### src/rtl/cf_pio_timing_ctrl.sv
// CompactFlash True-IDE PIO cycle sequencer behind an Avalon-MM slave.
// One Avalon transfer becomes one CF register/data cycle: address/CS setup,
// IORD_n/IOWR_n strobe (stretched by IORDY), a single hold cycle where the
// master is released, then CS-high recovery before the next cycle may start.
// Every output is a flop loaded from the next-state decode, so the CF pins
// and the Avalon handshake never carry combinational glitches.
module cf_pio_timing_ctrl #(
    parameter int T1_CYC      = 3,
    parameter int T2_CYC      = 8,
    parameter int T2I_CYC     = 6,
    parameter int RDY_TIMEOUT = 1024
) (
    input  logic        clk,
    input  logic        reset,
    input  logic        av_chipselect,
    input  logic        av_read,
    input  logic        av_write,
    input  logic [3:0]  av_address,
    input  logic [15:0] av_writedata,
    output logic [15:0] av_readdata,
    output logic        av_waitrequest,
    input  logic        present,
    input  logic        err_clr,
    output logic        timeout_err,
    output logic        busy,
    output logic [2:0]  cf_addr,
    output logic [1:0]  cf_cs_n,
    output logic        cf_iord_n,
    output logic        cf_iowr_n,
    output logic [15:0] cf_data_out,
    output logic        cf_data_oe,
    input  logic [15:0] cf_data_in,
    input  logic        cf_iordy
);

    // Terminal counts: each phase counter runs 0 .. N-1.
    localparam logic [15:0] T1_LAST  = 16'(T1_CYC - 1);
    localparam logic [15:0] T2_LAST  = 16'(T2_CYC - 1);
    localparam logic [15:0] T2I_LAST = 16'(T2I_CYC - 1);
    localparam logic [15:0] TO_LAST  = 16'(RDY_TIMEOUT - 1);

    // Value returned to the master when no data could be fetched.
    localparam logic [15:0] ABORT_DATA = 16'hFFFF;

    typedef enum logic [2:0] {
        S_IDLE,
        S_SETUP,
        S_STROBE,
        S_WAIT_RDY,
        S_HOLD,
        S_RECOVER
    } state_t;

    state_t      state_q, state_d;
    logic [15:0] cnt_q, cnt_d;

    // Request latched at acceptance; the master's bus is not looked at again.
    logic        wr_q, wr_d;
    logic [3:0]  addr_q, addr_d;
    logic [15:0] wdata_q, wdata_d;
    logic        abort_q, abort_d;     // skip RECOVER after HOLD
    logic        nocard_q, nocard_d;   // card absent: no CS/strobe at all

    // Read-capture and timeout events produced by the transition logic.
    logic        rd_cap;
    logic [15:0] rd_val;
    logic        to_set;
    logic        req;

    // IORDY synchroniser.
    logic        iordy_s1_q, iordy_s2_q;

    // Registered outputs and their next values.
    logic [15:0] readdata_q, readdata_d;
    logic        waitreq_q, waitreq_d;
    logic        err_q, err_d;
    logic        busy_q, busy_d;
    logic [2:0]  cf_addr_q, cf_addr_d;
    logic [1:0]  cs_n_q, cs_n_d;
    logic        iord_n_q, iord_n_d;
    logic        iowr_n_q, iowr_n_d;
    logic [15:0] dout_q, dout_d;
    logic        oe_q, oe_d;
    logic        active_d, strobe_d;

    // Phase counters stop at all-ones instead of wrapping.
    function automatic logic [15:0] sat_inc(input logic [15:0] v);
        return (v == 16'hFFFF) ? v : v + 16'd1;
    endfunction

    assign req = av_chipselect & (av_read | av_write);

    // Two-flop synchroniser for the asynchronous IORDY pin (idles high).
    always_ff @(posedge clk) begin
        if (reset) begin
            iordy_s1_q <= 1'b1;
            iordy_s2_q <= 1'b1;
        end else begin
            iordy_s1_q <= cf_iordy;
            iordy_s2_q <= iordy_s1_q;
        end
    end

    // FSM state, phase counter and latched request.
    always_ff @(posedge clk) begin
        if (reset) begin
            state_q  <= S_IDLE;
            cnt_q    <= 16'd0;
            wr_q     <= 1'b0;
            addr_q   <= 4'd0;
            wdata_q  <= 16'd0;
            abort_q  <= 1'b0;
            nocard_q <= 1'b0;
        end else begin
            state_q  <= state_d;
            cnt_q    <= cnt_d;
            wr_q     <= wr_d;
            addr_q   <= addr_d;
            wdata_q  <= wdata_d;
            abort_q  <= abort_d;
            nocard_q <= nocard_d;
        end
    end

    // Next-state, counter and capture decisions for the cycle sequence.
    always_comb begin
        state_d  = state_q;
        cnt_d    = cnt_q;
        wr_d     = wr_q;
        addr_d   = addr_q;
        wdata_d  = wdata_q;
        abort_d  = abort_q;
        nocard_d = nocard_q;
        rd_cap   = 1'b0;
        rd_val   = cf_data_in;
        to_set   = 1'b0;

        unique case (state_q)
            S_IDLE: begin
                if (req) begin
                    // Read+write together is a write.
                    wr_d  = av_write;
                    cnt_d = 16'd0;
                    if (present) begin
                        addr_d   = av_address;
                        wdata_d  = av_writedata;
                        abort_d  = 1'b0;
                        nocard_d = 1'b0;
                        state_d  = S_SETUP;
                    end else begin
                        // No card: release the master at once with all-ones.
                        abort_d  = 1'b1;
                        nocard_d = 1'b1;
                        rd_cap   = ~av_write;
                        rd_val   = ABORT_DATA;
                        state_d  = S_HOLD;
                    end
                end
            end

            S_SETUP: begin
                if (cnt_q == T1_LAST) begin
                    cnt_d   = 16'd0;
                    state_d = S_STROBE;
                end else begin
                    cnt_d = sat_inc(cnt_q);
                end
            end

            S_STROBE: begin
                if (cnt_q == T2_LAST) begin
                    cnt_d = 16'd0;
                    if (iordy_s2_q) begin
                        rd_cap  = ~wr_q;
                        state_d = S_HOLD;
                    end else begin
                        state_d = S_WAIT_RDY;
                    end
                end else begin
                    cnt_d = sat_inc(cnt_q);
                end
            end

            S_WAIT_RDY: begin
                // A ready card on the last allowed cycle still completes normally.
                if (iordy_s2_q) begin
                    cnt_d   = 16'd0;
                    rd_cap  = ~wr_q;
                    state_d = S_HOLD;
                end else if (cnt_q == TO_LAST) begin
                    cnt_d   = 16'd0;
                    abort_d = 1'b1;
                    to_set  = 1'b1;
                    rd_cap  = ~wr_q;
                    rd_val  = ABORT_DATA;
                    state_d = S_HOLD;
                end else begin
                    cnt_d = sat_inc(cnt_q);
                end
            end

            S_HOLD: begin
                cnt_d   = 16'd0;
                state_d = abort_q ? S_IDLE : S_RECOVER;
            end

            S_RECOVER: begin
                if (cnt_q == T2I_LAST) begin
                    cnt_d   = 16'd0;
                    state_d = S_IDLE;
                end else begin
                    cnt_d = sat_inc(cnt_q);
                end
            end

            default: begin
                cnt_d   = 16'd0;
                state_d = S_IDLE;
            end
        endcase
    end

    // Pin and handshake values for the state being entered.
    always_comb begin
        active_d   = (state_d == S_SETUP || state_d == S_STROBE ||
                      state_d == S_WAIT_RDY || state_d == S_HOLD) && !nocard_d;
        strobe_d   = (state_d == S_STROBE || state_d == S_WAIT_RDY);
        cs_n_d     = active_d ? (addr_d[3] ? 2'b01 : 2'b10) : 2'b11;
        iord_n_d   = !(strobe_d && !wr_d);
        iowr_n_d   = !(strobe_d && wr_d);
        oe_d       = active_d && wr_d;
        waitreq_d  = (state_d != S_HOLD);
        busy_d     = (state_d != S_IDLE);
        cf_addr_d  = addr_d[2:0];
        dout_d     = wdata_d;
        readdata_d = rd_cap ? rd_val : readdata_q;
        // A timeout landing together with a clear request keeps the flag set.
        err_d      = to_set ? 1'b1 : (err_clr ? 1'b0 : err_q);
    end

    // Output registers.
    always_ff @(posedge clk) begin
        if (reset) begin
            readdata_q <= 16'd0;
            waitreq_q  <= 1'b1;
            err_q      <= 1'b0;
            busy_q     <= 1'b0;
            cf_addr_q  <= 3'd0;
            cs_n_q     <= 2'b11;
            iord_n_q   <= 1'b1;
            iowr_n_q   <= 1'b1;
            dout_q     <= 16'd0;
            oe_q       <= 1'b0;
        end else begin
            readdata_q <= readdata_d;
            waitreq_q  <= waitreq_d;
            err_q      <= err_d;
            busy_q     <= busy_d;
            cf_addr_q  <= cf_addr_d;
            cs_n_q     <= cs_n_d;
            iord_n_q   <= iord_n_d;
            iowr_n_q   <= iowr_n_d;
            dout_q     <= dout_d;
            oe_q       <= oe_d;
        end
    end

    assign av_readdata    = readdata_q;
    assign av_waitrequest = waitreq_q;
    assign timeout_err    = err_q;
    assign busy           = busy_q;
    assign cf_addr        = cf_addr_q;
    assign cf_cs_n        = cs_n_q;
    assign cf_iord_n      = iord_n_q;
    assign cf_iowr_n      = iowr_n_q;
    assign cf_data_out    = dout_q;
    assign cf_data_oe     = oe_q;

endmodule

### config.mk
export PLATFORM = ihp-sg13g2
export DESIGN_NAME = cf_pio_timing_ctrl
export DESIGN_NICKNAME = d
export VERILOG_FILES = /design/src/rtl/cf_pio_timing_ctrl.sv
export SDC_FILE = /design/constraint.sdc
export NUM_CORES = 1
export LEC_CHECK = 0
export BUFFER_PORTS_ARGS = -buffer_cell sg13g2_buf_2
export CAP_MARGIN = 20
export CORE_MARGIN = 22
export CORE_UTILIZATION = 57
export CTS_BUF_LIST = sg13g2_buf_4 sg13g2_buf_8
export CTS_CLUSTER_SIZE = 7
export DETAILED_ROUTE_END_ITERATION = 10
export GPL_ROUTABILITY_DRIVEN = 0
export PLACE_DENSITY = 0.85
export SETUP_SLACK_MARGIN = 0.05
export SLEW_MARGIN = 20
export SYNTH_ARGS = -nofsm -noshare
export SYNTH_HDL_FRONTEND = slang
export SYNTH_SLANG_ARGS = --single-unit
### constraint.sdc
create_clock -name clk -period 2.3 [get_ports clk]
set_clock_uncertainty 0.05 [all_clocks]
set_input_delay 0.23 -clock clk [delete_from_list [all_inputs] [get_ports clk]]
set_output_delay 0.23 -clock clk [all_outputs]
set_load 0.02 [all_outputs]
==> out/qor.yml, run 1 <==
run_status:
  status: "complete, but fails checks"
  failed_checks: "max-fanout violations"
timing:
  finalWorstSetupSlack_ps: 428
  setup-tns-final_ps: 0
  clock.fmax_mhz: 534
  final-setup-viol-count: 0
  min_period_ps: 1870
  maxSlewViolCount: 0
  maxSlewHeadroom_pct: 83.8
  report.final.hold_viol_count: 0
  period_share_pct: 81.4
  tightest_slew_ps: 407
  rsz0062_at_grt: "false"
  whs_ps: 25.7
  drv_fanout: 1
power_and_ir_drop:
  vdd_drop_max_uv: 4560
  power.density_nw_per_um2: 342
  p_leak_nw: 212
final_layout:
  nets: 629
  stdcell_count: 595
  final_area_um2: 8210
  final_cell_mix: "buf_2 (86), dfrbpq_1 (68), tiehi (68)"
  layout_commonest_cell: "buf_2"
  antennaDiodeCount: 0
  drive_gt1_share_pct: 19.3
  areaGrowthSynthToFinish_pct: 26.9
drt:
  drt_iter0_markers: 235
  ant_nets: 0
  vias: 3483
  drc: 0
  wl_per_cell_um: 23.7
  vias_per_cell: 5.85
  wl_metal2_um: 7450
  finalWirelength_um: 14100
  dr_wl_metal3_um: 5720
  drt_pass1_iterations: 4
  metal4RoutedLength_um: 916
clock_tree:
  clock-sinks: 68
  clkSlewWorstSetupHoldPaths_ps: 40
  cts_resized: 0
  htree_num_levels: 4
  insertion_delay_ps: 330
  cts_tree: "done"
  cts_buffers: 17
  cts_setup_buffers: 0
  root_buffer: "buf_4"
  cts_buffer_depth: 2
floorplan:
  die-height_um: 151
  initial_core_util_pct: 59.7
  die_x_um: 151
  die_area_um2: 22700
  core_area_um2: 10800
  ios: 87
  placementRows: 27
  tap_cells: 0
synth:
  synthesis.area_um2: 6470
  ys.warnings.count: 1
  synthCells: 403
  synth_cell_types: 34
  ys_ff_latch: 68
  avgSynthCellArea_um2: 16.0
  yosysSeqAreaShare_pct: 51.5
hold_path:
  hp-class: "in -> reg"
placed_design:
  place_inst: 559
  port-buffer-count: 86
  place_area_um2: 7640
  dpl_worst_slack_ps: 489
  post-dp-hpwl_um: 10700
worst_setup_path:
  critPathLaunchType: "flop"
  critical_path_arrival_ps: 2000
  path_class: "reg -> reg"
  cp-end-kind: "flop"
  path_max_fanout: 8
  cp.required_ps: 2430
global_routing:
  antenna_found_initial: 0
  grt_pass1_wl_um: 21100
  grt_start_max_net_pins: 17
  grt_use_total_pct: 8.34
  gr-total-overflow: 0
  grt_pass1_vias: 3426
flow_run:
  maxCapViolations: 0
synth_stat cells, drive strengths merged:
cell type / number / area share, %
mux2: 1 / 0.28
buf: 25 / 4.3
nor3: 11 / 1.7
nand2: 58 / 6.5
or2: 5 / 0.70
nand4: 9 / 1.5
nor2b: 7 / 1.1
a21o: 5 / 0.98
and2: 11 / 1.5
and3: 4 / 0.79
o21ai: 25 / 3.5
nand3: 11 / 1.5
a21oi: 35 / 4.9
nor4: 7 / 1.9
inv: 26 / 2.2
tiehi: 1 / 0.11
dfrbpq: 68 / 52
a221oi: 20 / 4.5
nand3b: 3 / 0.59
and4: 5 / 1.2
or4: 1 / 0.22
a22oi: 9 / 1.5
dlygate4sd2: 3 / 0.67
nand2b: 9 / 1.3
nor2: 44 / 5.1
sequential cells by signal, indices dropped and copies added, names as in the netlist, 2 cells and up:
name / count
cf_cs_n: 2
cf_data_out: 16
state_q: 3
cnt_q: 16
addr_q: 4
av_readdata: 16
cell families (layout without fill, tap and decap cells):
group / Yosys count / count (layout) / synth area share (%)
other cells: 1 / 68 / 0.112
compound gates: 94 / 94 / 15.4
simple gates: 185 / 185 / 25.5
buf+inv: 54 / 179 / 7.18
flops: 68 / 68 / 51.5
mux: 1 / 1 / 0.281
where the power goes:
| group | internal [mW] | switching (mW) | total, mW |
|---|---|---|---|
| combinational | 0.103 | 0.157 | 0.260 |
| clock | 0.539 | 0.345 | 0.884 |
| sequential | 1.65 | 0.0172 | 1.66 |
layout make-up:
type / instances / area (µm²)
sequential: 68 / 3330
multi-input combinational: 280 / 2660
fill: 484 / 2620
timing repair buffer: 124 / 1120
tie: 68 / 494
clock buffer: 17 / 392
inverter: 26 / 142
clock inverter: 12 / 65.3
worst max-delay path: stages (launching register included):
cell and delay [ps]:
dfrbpq_1 220, nor4_2 220, nand4_1 370, o21ai_1 200
nand3_1 170, a21o_1 170, buf_1 150, a221oi_1 180
final timing paths:
check	startpoint	end	slack (ps)	cells past startpoint
worst min-delay path	cf_data_in[4]	av_readdata[4]	30	3
worst max-delay path	cnt_q[10]	av_readdata[14]	430	7
worst min register to register	iordy_s1_q	iordy_s2_q	230	1
worst max register to register	cnt_q[10]	av_readdata[14]	430	7
per-stage QoR:
step	total power, mW	utilization (%)
5_1_grt	2.90	75.8
3_3_place_gp	1.92	70.5
4_1_cts	2.81	74.7
6_report	2.81	75.8
2_1_floorplan	1.83	-
3_5_place_dp	1.93	70.5
timing repair:
action                                 CTS  global route
endpoints found under the hold margin    0             7
setup endpoints to repair                0             0
hold buffers                             0             7
metal layers:
metal | vias up | global-route usage (%) | part of all wire (%)
Metal1 | 1756 | - | -
Metal2 | 1544 | 22.2 | 53
Metal3 | 183 | 12.2 | 41
Metal4 | 0 | 0.209 | 6.5
Metal5 | - | 0 | 0
Note: power is estimated with default switching activity, not from simulation.
==> inputs of run 2 (changes only) <==
CORE_UTILIZATION = 51   (was 57)
PLACE_DENSITY = 0.8   (was 0.85)
clock period = 1.5 ns   (was 2.3 ns; I/O delays follow)
==> run 2 against run 1 <==
Compared with the run above:
- the flow finishes with violations (max-fanout violations, negative setup slack)
- utilization shrank 2.2 points
- critical path depth stayed put
- routed wire length increased by 13%
- first-iteration DRC count is 17% higher
- sequential power is 54% higher
- final cell count up 11%
- die area increased by 8.3%
- combinational power increased by 81%
==> out/qor.yml, run 2 (same netlist as run 1, synthesis figures left out) <==
run_status:
  status: "complete, but fails checks"
  failed_checks: "max-fanout violations, negative setup slack"
floorplan:
  tap_cells: 0  # unchanged
  die_area_um2: 24500  # +8.3%
  placementRows: 29  # +7.4%
  die_x_um: 157  # +4.0%
  ios: 87  # unchanged
  die-height_um: 157  # +4.0%
  core_area_um2: 12300  # +14%
  initial_core_util_pct: 52.5  # -7.2 points
clock_tree:
  insertion_delay_ps: 330  # about the same
  cts_buffer_depth: 2  # unchanged
  clock-sinks: 68  # unchanged
  clkSlewWorstSetupHoldPaths_ps: 30  # about the same
  cts_buffers: 17  # unchanged
  htree_num_levels: 4  # unchanged
  cts_tree: "done"
  root_buffer: "buf_4"
worst_setup_path:
  r2r-end: "av_readdata[15]"
  path_class: "reg -> reg"
  path_max_fanout: 8  # unchanged
  reg2reg_depth: 7  # unchanged
  max_stage_delay_ps: 200  # -170 ps
  path_delay_family: "compound AO/OA/AOI/OAI gates"
  critPathLaunchType: "flop"
  path_cells: "nor4_2 -> nand4_1 -> o21ai_1 -> nand3_1 -> a21o_2 -> buf_8 -> a221oi_1"
  reg2reg_from: "cnt_q[12]"
  critical_path_arrival_ps: 1630  # -370 ps
  cp.required_ps: 1630  # -800 ps
  cpMaxStageDelayCell: "a21o_2"
  critPathBufInv: 1  # unchanged
  cp-end-kind: "flop"
  reg2reg_slack_ps: -5  # -430 ps
final_layout:
  final_cell_mix: "buf_2 (97), tiehi (68), dfrbpq_1 (65)"
  layout_commonest_cell: "buf_2"
  stdcell_count: 663  # +11%
  fillerInstances: 534  # +10%
  drive_gt1_share_pct: 20.5  # +1.2 points
  nets: 697  # +11%
  areaGrowthSynthToFinish_pct: 40.2
  antennaDiodeCount: 0  # unchanged
drt:
  wl_per_cell_um: 24.1  # +1.6%
  ant_nets: 0  # unchanged
  vias: 3781  # +8.6%
  vias_per_cell: 5.70  # -2.6%
  finalWirelength_um: 15900  # +13%
  drc: 0  # unchanged
  drt_pass1_iterations: 5  # +1
  drt_iter0_markers: 276  # +17%
flow_run:
  maxCapViolations: 0  # unchanged
global_routing:
  grt_start_max_net_pins: 17  # unchanged
  antenna_found_initial: 0  # unchanged
  gr-total-overflow: 0  # unchanged
  grt_pass1_wl_um: 24400  # +16%
  grt_pass1_vias: 3715  # +8.4%
  grt_use_total_pct: 8.88  # +0.53 points
placed_design:
  post-dp-hpwl_um: 11200  # +4.6%
  port-buffer-count: 86  # unchanged
  place_inst: 587  # +5.0%
hold_path:
  holdPathEnd: "nocard_q"
  hp-class: "in -> reg"
  whs_path_depth: 4  # +1
  min-delay-start: "present"
timing:
  clock.fmax_mhz: 664  # +24%
  maxSlewViolCount: 0  # unchanged
  report.final.hold_viol_count: 0  # unchanged
  period_share_pct: 100  # +19 points
  final-setup-viol-count: 1  # +1
  min_period_ps: 1500  # -367 ps
  tightest_slew_ps: 291  # -116 ps
  whs_ps: 50.5  # +24.7 ps
  finalWorstSetupSlack_ps: -4.93  # -433 ps
  drv_fanout: 1  # unchanged
  rsz0062_at_grt: "true"
  maxSlewHeadroom_pct: 88.4  # +4.6 points
power_and_ir_drop:
  power.density_nw_per_um2: 484  # +41%
  vdd_drop_max_uv: 7410  # +62%
  p_leak_nw: 269  # +27%
run 2: area by class of cell:
| class | count | area, µm² | share of cell area (%) |
|---|---|---|---|
| sequential | 68 | 3340 | 36.8 |
| timing repair buffer | 192 | 1960 | 21.6 |
| tie | 68 | 494 | 5.45 |
| clock inverter | 12 | 65.3 | 0.721 |
| inverter | 26 | 142 | 1.56 |
| clock buffer | 17 | 392 | 4.32 |
| multi-input combinational | 280 | 2670 | 29.5 |
run 2: worst min-delay path, stage by stage:
cell	delay (ps)
buf_2	70
nor4_2	50
a21oi_1	80
nor2_1	40
run 2: report_power, final:
part / total (mW) / switching, mW / internal, mW
clock network: 1.36 / 0.535 / 0.826
registers: 2.56 / 0.0295 / 2.53
logic: 0.470 / 0.256 / 0.214
run 2: how the worst max path moves through the flow:
stage / start / to / slack [ps] / cells past startpoint
floorplan: cnt_q[10] / av_readdata[5] / 90 / 9
global placement: cnt_q[15] / av_readdata[9] / 80 / 8
detailed placement: cnt_q[10] / av_readdata[15] / -20 / 7
CTS: cnt_q[12] / av_readdata[15] / 40 / 7
global route: cnt_q[12] / av_readdata[15] / -70 / 7
finish: cnt_q[12] / av_readdata[15] / -5 / 7
run 2: layer usage:
metal	wire, µm	GRT usage [%]	vias up
Metal1	-	-	1893
Metal2	8950	24.7	1729
Metal3	6170	12.3	159
Metal4	830	0.0569	0
Metal5	0	0	-
run 2: timing repair:
item                                    4_1_cts  5_1_grt
resized for setup                            10        9
setup buffers                                 7        5
hold buffers                                 36        1
hold endpoints to repair                     37        1
pin swaps                                    12       15
endpoints found under the setup margin       18       32
run 2: stage by stage:
step           setup WS, ps  cell area, µm²  setup TNS [ps]  utilization, %  total power, mW
6_report              -4.93            9060           -4.93            73.6             4.39
3_5_place_dp          -19.0            7860           -25.4            63.8             2.97
2_1_floorplan          92.4            6950               0               -             2.81
5_1_grt               -74.0            9060            -731            73.6             4.52
4_1_cts                38.3            8990               0            73.0             4.38
3_3_place_gp           83.1            7860               0            63.8             2.96
==> inputs of run 3 (changes only) <==
CORE_UTILIZATION = 57   (was 51)
PLACE_DENSITY = 0.85   (was 0.8)
clock period = 1.9 ns   (was 1.5 ns; I/O delays follow)
==> run 3 against run 2 <==
Compared with the run above:
- combinational power is 23% lower
- clock power is 21% lower
- routed wire length is 4.0% higher
- highest routed layer is now Metal5
- clock-buffer cell count stayed put
- non-clock buffer count is 35 lower
- global-route usage is 1.3 points higher
- sequential cell count stayed put
- the run ends with max-fanout violations unresolved
- sequential share of layout area is 1.4 points higher
- power is 21% lower
- final area is 3.8% lower
- worst setup slack better by 130 ps
- sequential power is 21% lower
==> out/qor.yml, run 3 (same netlist as run 1, synthesis figures left out) <==
floorplan:
  placementRows: 27  # -6.9%
  initial_core_util_pct: 59.7  # +7.2 points
  tap_cells: 0  # unchanged
  core_area_um2: 10800  # -12%
  die-height_um: 151  # -3.9%
  die_x_um: 151  # -3.9%
  ios: 87  # unchanged
  die_area_um2: 22700  # -7.6%
power_and_ir_drop:
  p_leak_nw: 198  # -26%
  fin_total_pwr_mw: 3.46  # -21%
  vdd_drop_max_uv: 3830  # -48%
  power.density_nw_per_um2: 397  # -18%
worst_setup_path:
  critPathLaunch: "cnt_q[15]"
  cp-end-kind: "flop"
  critPathLaunchType: "flop"
  cp.required_ps: 2000  # +370 ps
  path_depth: 7  # unchanged
  path_cells: "nor4_2 -> nand4_1 -> o21ai_1 -> nand3_1 -> a21o_1 -> buf_1 -> a221oi_1"
  reg2reg_slack_ps: 130  # +130 ps
  path_delay_family: "simple AND/OR/NAND/NOR gates"
  reg2reg_from: "cnt_q[15]"
  r2r-end: "av_readdata[10]"
  cpMaxStageDelayCell: "a221oi_1"
  endpoint: "av_readdata[10]"
  critical_path_arrival_ps: 1880  # +250 ps
  path_max_fanout: 8  # unchanged
  critPathBufInv: 1  # unchanged
  max_stage_delay_ps: 270  # +70 ps
  path_class: "reg -> reg"
  reg2reg_depth: 7  # unchanged
placed_design:
  post-dp-hpwl_um: 11000  # -2.4%
  port-buffer-count: 86  # unchanged
  dpl_worst_slack_ps: 326  # +345 ps
final_layout:
  drive_gt1_share_pct: 18.5  # -2.0 points
  antennaDiodeCount: 0  # unchanged
  areaGrowthSynthToFinish_pct: 34.8
  fillerInstances: 412  # -23%
  nets: 662  # -5.0%
  final_cell_mix: "buf_2 (87), dfrbpq_1 (68), tiehi (68)"
  layout_commonest_cell: "buf_2"
global_routing:
  grt_pass1_wl_um: 25300  # +3.4%
  antenna_found_initial: 0  # unchanged
  gr-total-overflow: 0  # unchanged
  grt_start_max_net_pins: 17  # unchanged
  grt_pass1_vias: 3683  # -0.86%
  grt_use_total_pct: 10.2  # +1.3 points
timing:
  drv_fanout: 1  # unchanged
  rsz0062_at_grt: "false"
  final-setup-viol-count: 0  # -1
  period_share_pct: 93.4  # -6.9 points
  report.final.hold_viol_count: 0  # unchanged
  setup-tns-final_ps: 0  # +4.93 ps
  min_period_ps: 1770  # +270 ps
  maxSlewViolCount: 0  # unchanged
  clock.fmax_mhz: 563  # -15%
  tightest_slew_ps: 416  # +125 ps
  finalWorstSetupSlack_ps: 125  # +130 ps
  maxSlewHeadroom_pct: 83.4  # -5.0 points
drt:
  ant_nets: 0  # unchanged
  drt_pass1_iterations: 4  # -1
  vias: 3821  # +1.1%
  wl_per_cell_um: 26.4  # +9.8%
  drc: 0  # unchanged
  drt_iter0_markers: 340  # +23%
  vias_per_cell: 6.08  # +6.7%
  finalWirelength_um: 16600  # +4.0%
clock_tree:
  htree_num_levels: 4  # unchanged
  cts_tree: "done"
  root_buffer: "buf_4"
  insertion_delay_ps: 330  # about the same
  clkSlewWorstSetupHoldPaths_ps: 40  # about the same
  cts_buffer_depth: 2  # unchanged
  clock-sinks: 68  # unchanged
  cts_resized: 0  # -10
  cts_setup_buffers: 0  # -7
  cts_buffers: 17  # unchanged
run_status:
  status: "complete, but fails checks"
  failed_checks: "max-fanout violations"
hold_path:
  whs_path_depth: 4  # unchanged
  hp-class: "in -> reg"
flow_run:
  maxCapViolations: 0  # unchanged
run 3: layout make-up:
| class | count | area (µm²) | area share, % |
|---|---|---|---|
| tie cells | 68 | 494 | 5.66 |
| multi-input cells | 280 | 2660 | 30.5 |
| clock buffers | 17 | 392 | 4.49 |
| clock inverters | 12 | 65.3 | 0.749 |
| flip-flops and latches | 68 | 3330 | 38.2 |
| repair buffers | 157 | 1630 | 18.7 |
| inverters | 26 | 142 | 1.62 |
run 3: routing by layer:
| layer | GRT usage, % | wire [µm] | vias to the layer above |
|---|---|---|---|
| Metal1 | - | - | 1824 |
| Metal2 | 27.9 | 8860 | 1759 |
| Metal3 | 13.7 | 6280 | 232 |
| Metal4 | 1.11 | 1400 | 6 |
| Metal5 | 0 | 39 | - |
run 3: worst reg2reg max path: stages, from the launching register on:
cell	delay, ps
dfrbpq_1	210
nor4_2	230
nand4_1	210
o21ai_1	130
nand3_1	140
a21o_1	180
buf_1	180
a221oi_1	270
run 3: report_power, final:
group / internal, mW / switching [mW]
clock network: 0.653 / 0.423
logic: 0.158 / 0.205
registers: 1.99 / 0.0253
total: 2.81 / 0.653
run 3: worst min-delay path by stage:
stage	from	to	slack, ps
2_1_floorplan	iordy_s1_q	iordy_s2_q	220
3_3_place_gp	iordy_s1_q	iordy_s2_q	220
3_5_place_dp	iordy_s1_q	iordy_s2_q	220
4_1_cts	cf_data_in[9]	av_readdata[9]	10
5_1_grt	err_clr	timeout_err	30
6_report	err_clr	timeout_err	40
run 3: timing repair:
| action | 4_1_cts | 5_1_grt |
|---|---|---|
| hold buffers | 36 | 1 |
| endpoints found under the hold margin | 36 | 1 |
| setup endpoints to repair | 0 | 0 |
run 3: per-stage QoR:
stage / utilization, % / std cells / cell area (µm²) / hold slack [ps]
CTS: 80.4 / 627 / 8700 / 11.5
floorplan: - / 470 / 6950 / 216
global route: 80.5 / 628 / 8720 / 27.5
global placement: 70.7 / 562 / 7660 / 220
finish: 80.5 / 628 / 8720 / 44.4
detailed placement: 70.7 / 562 / 7660 / 225
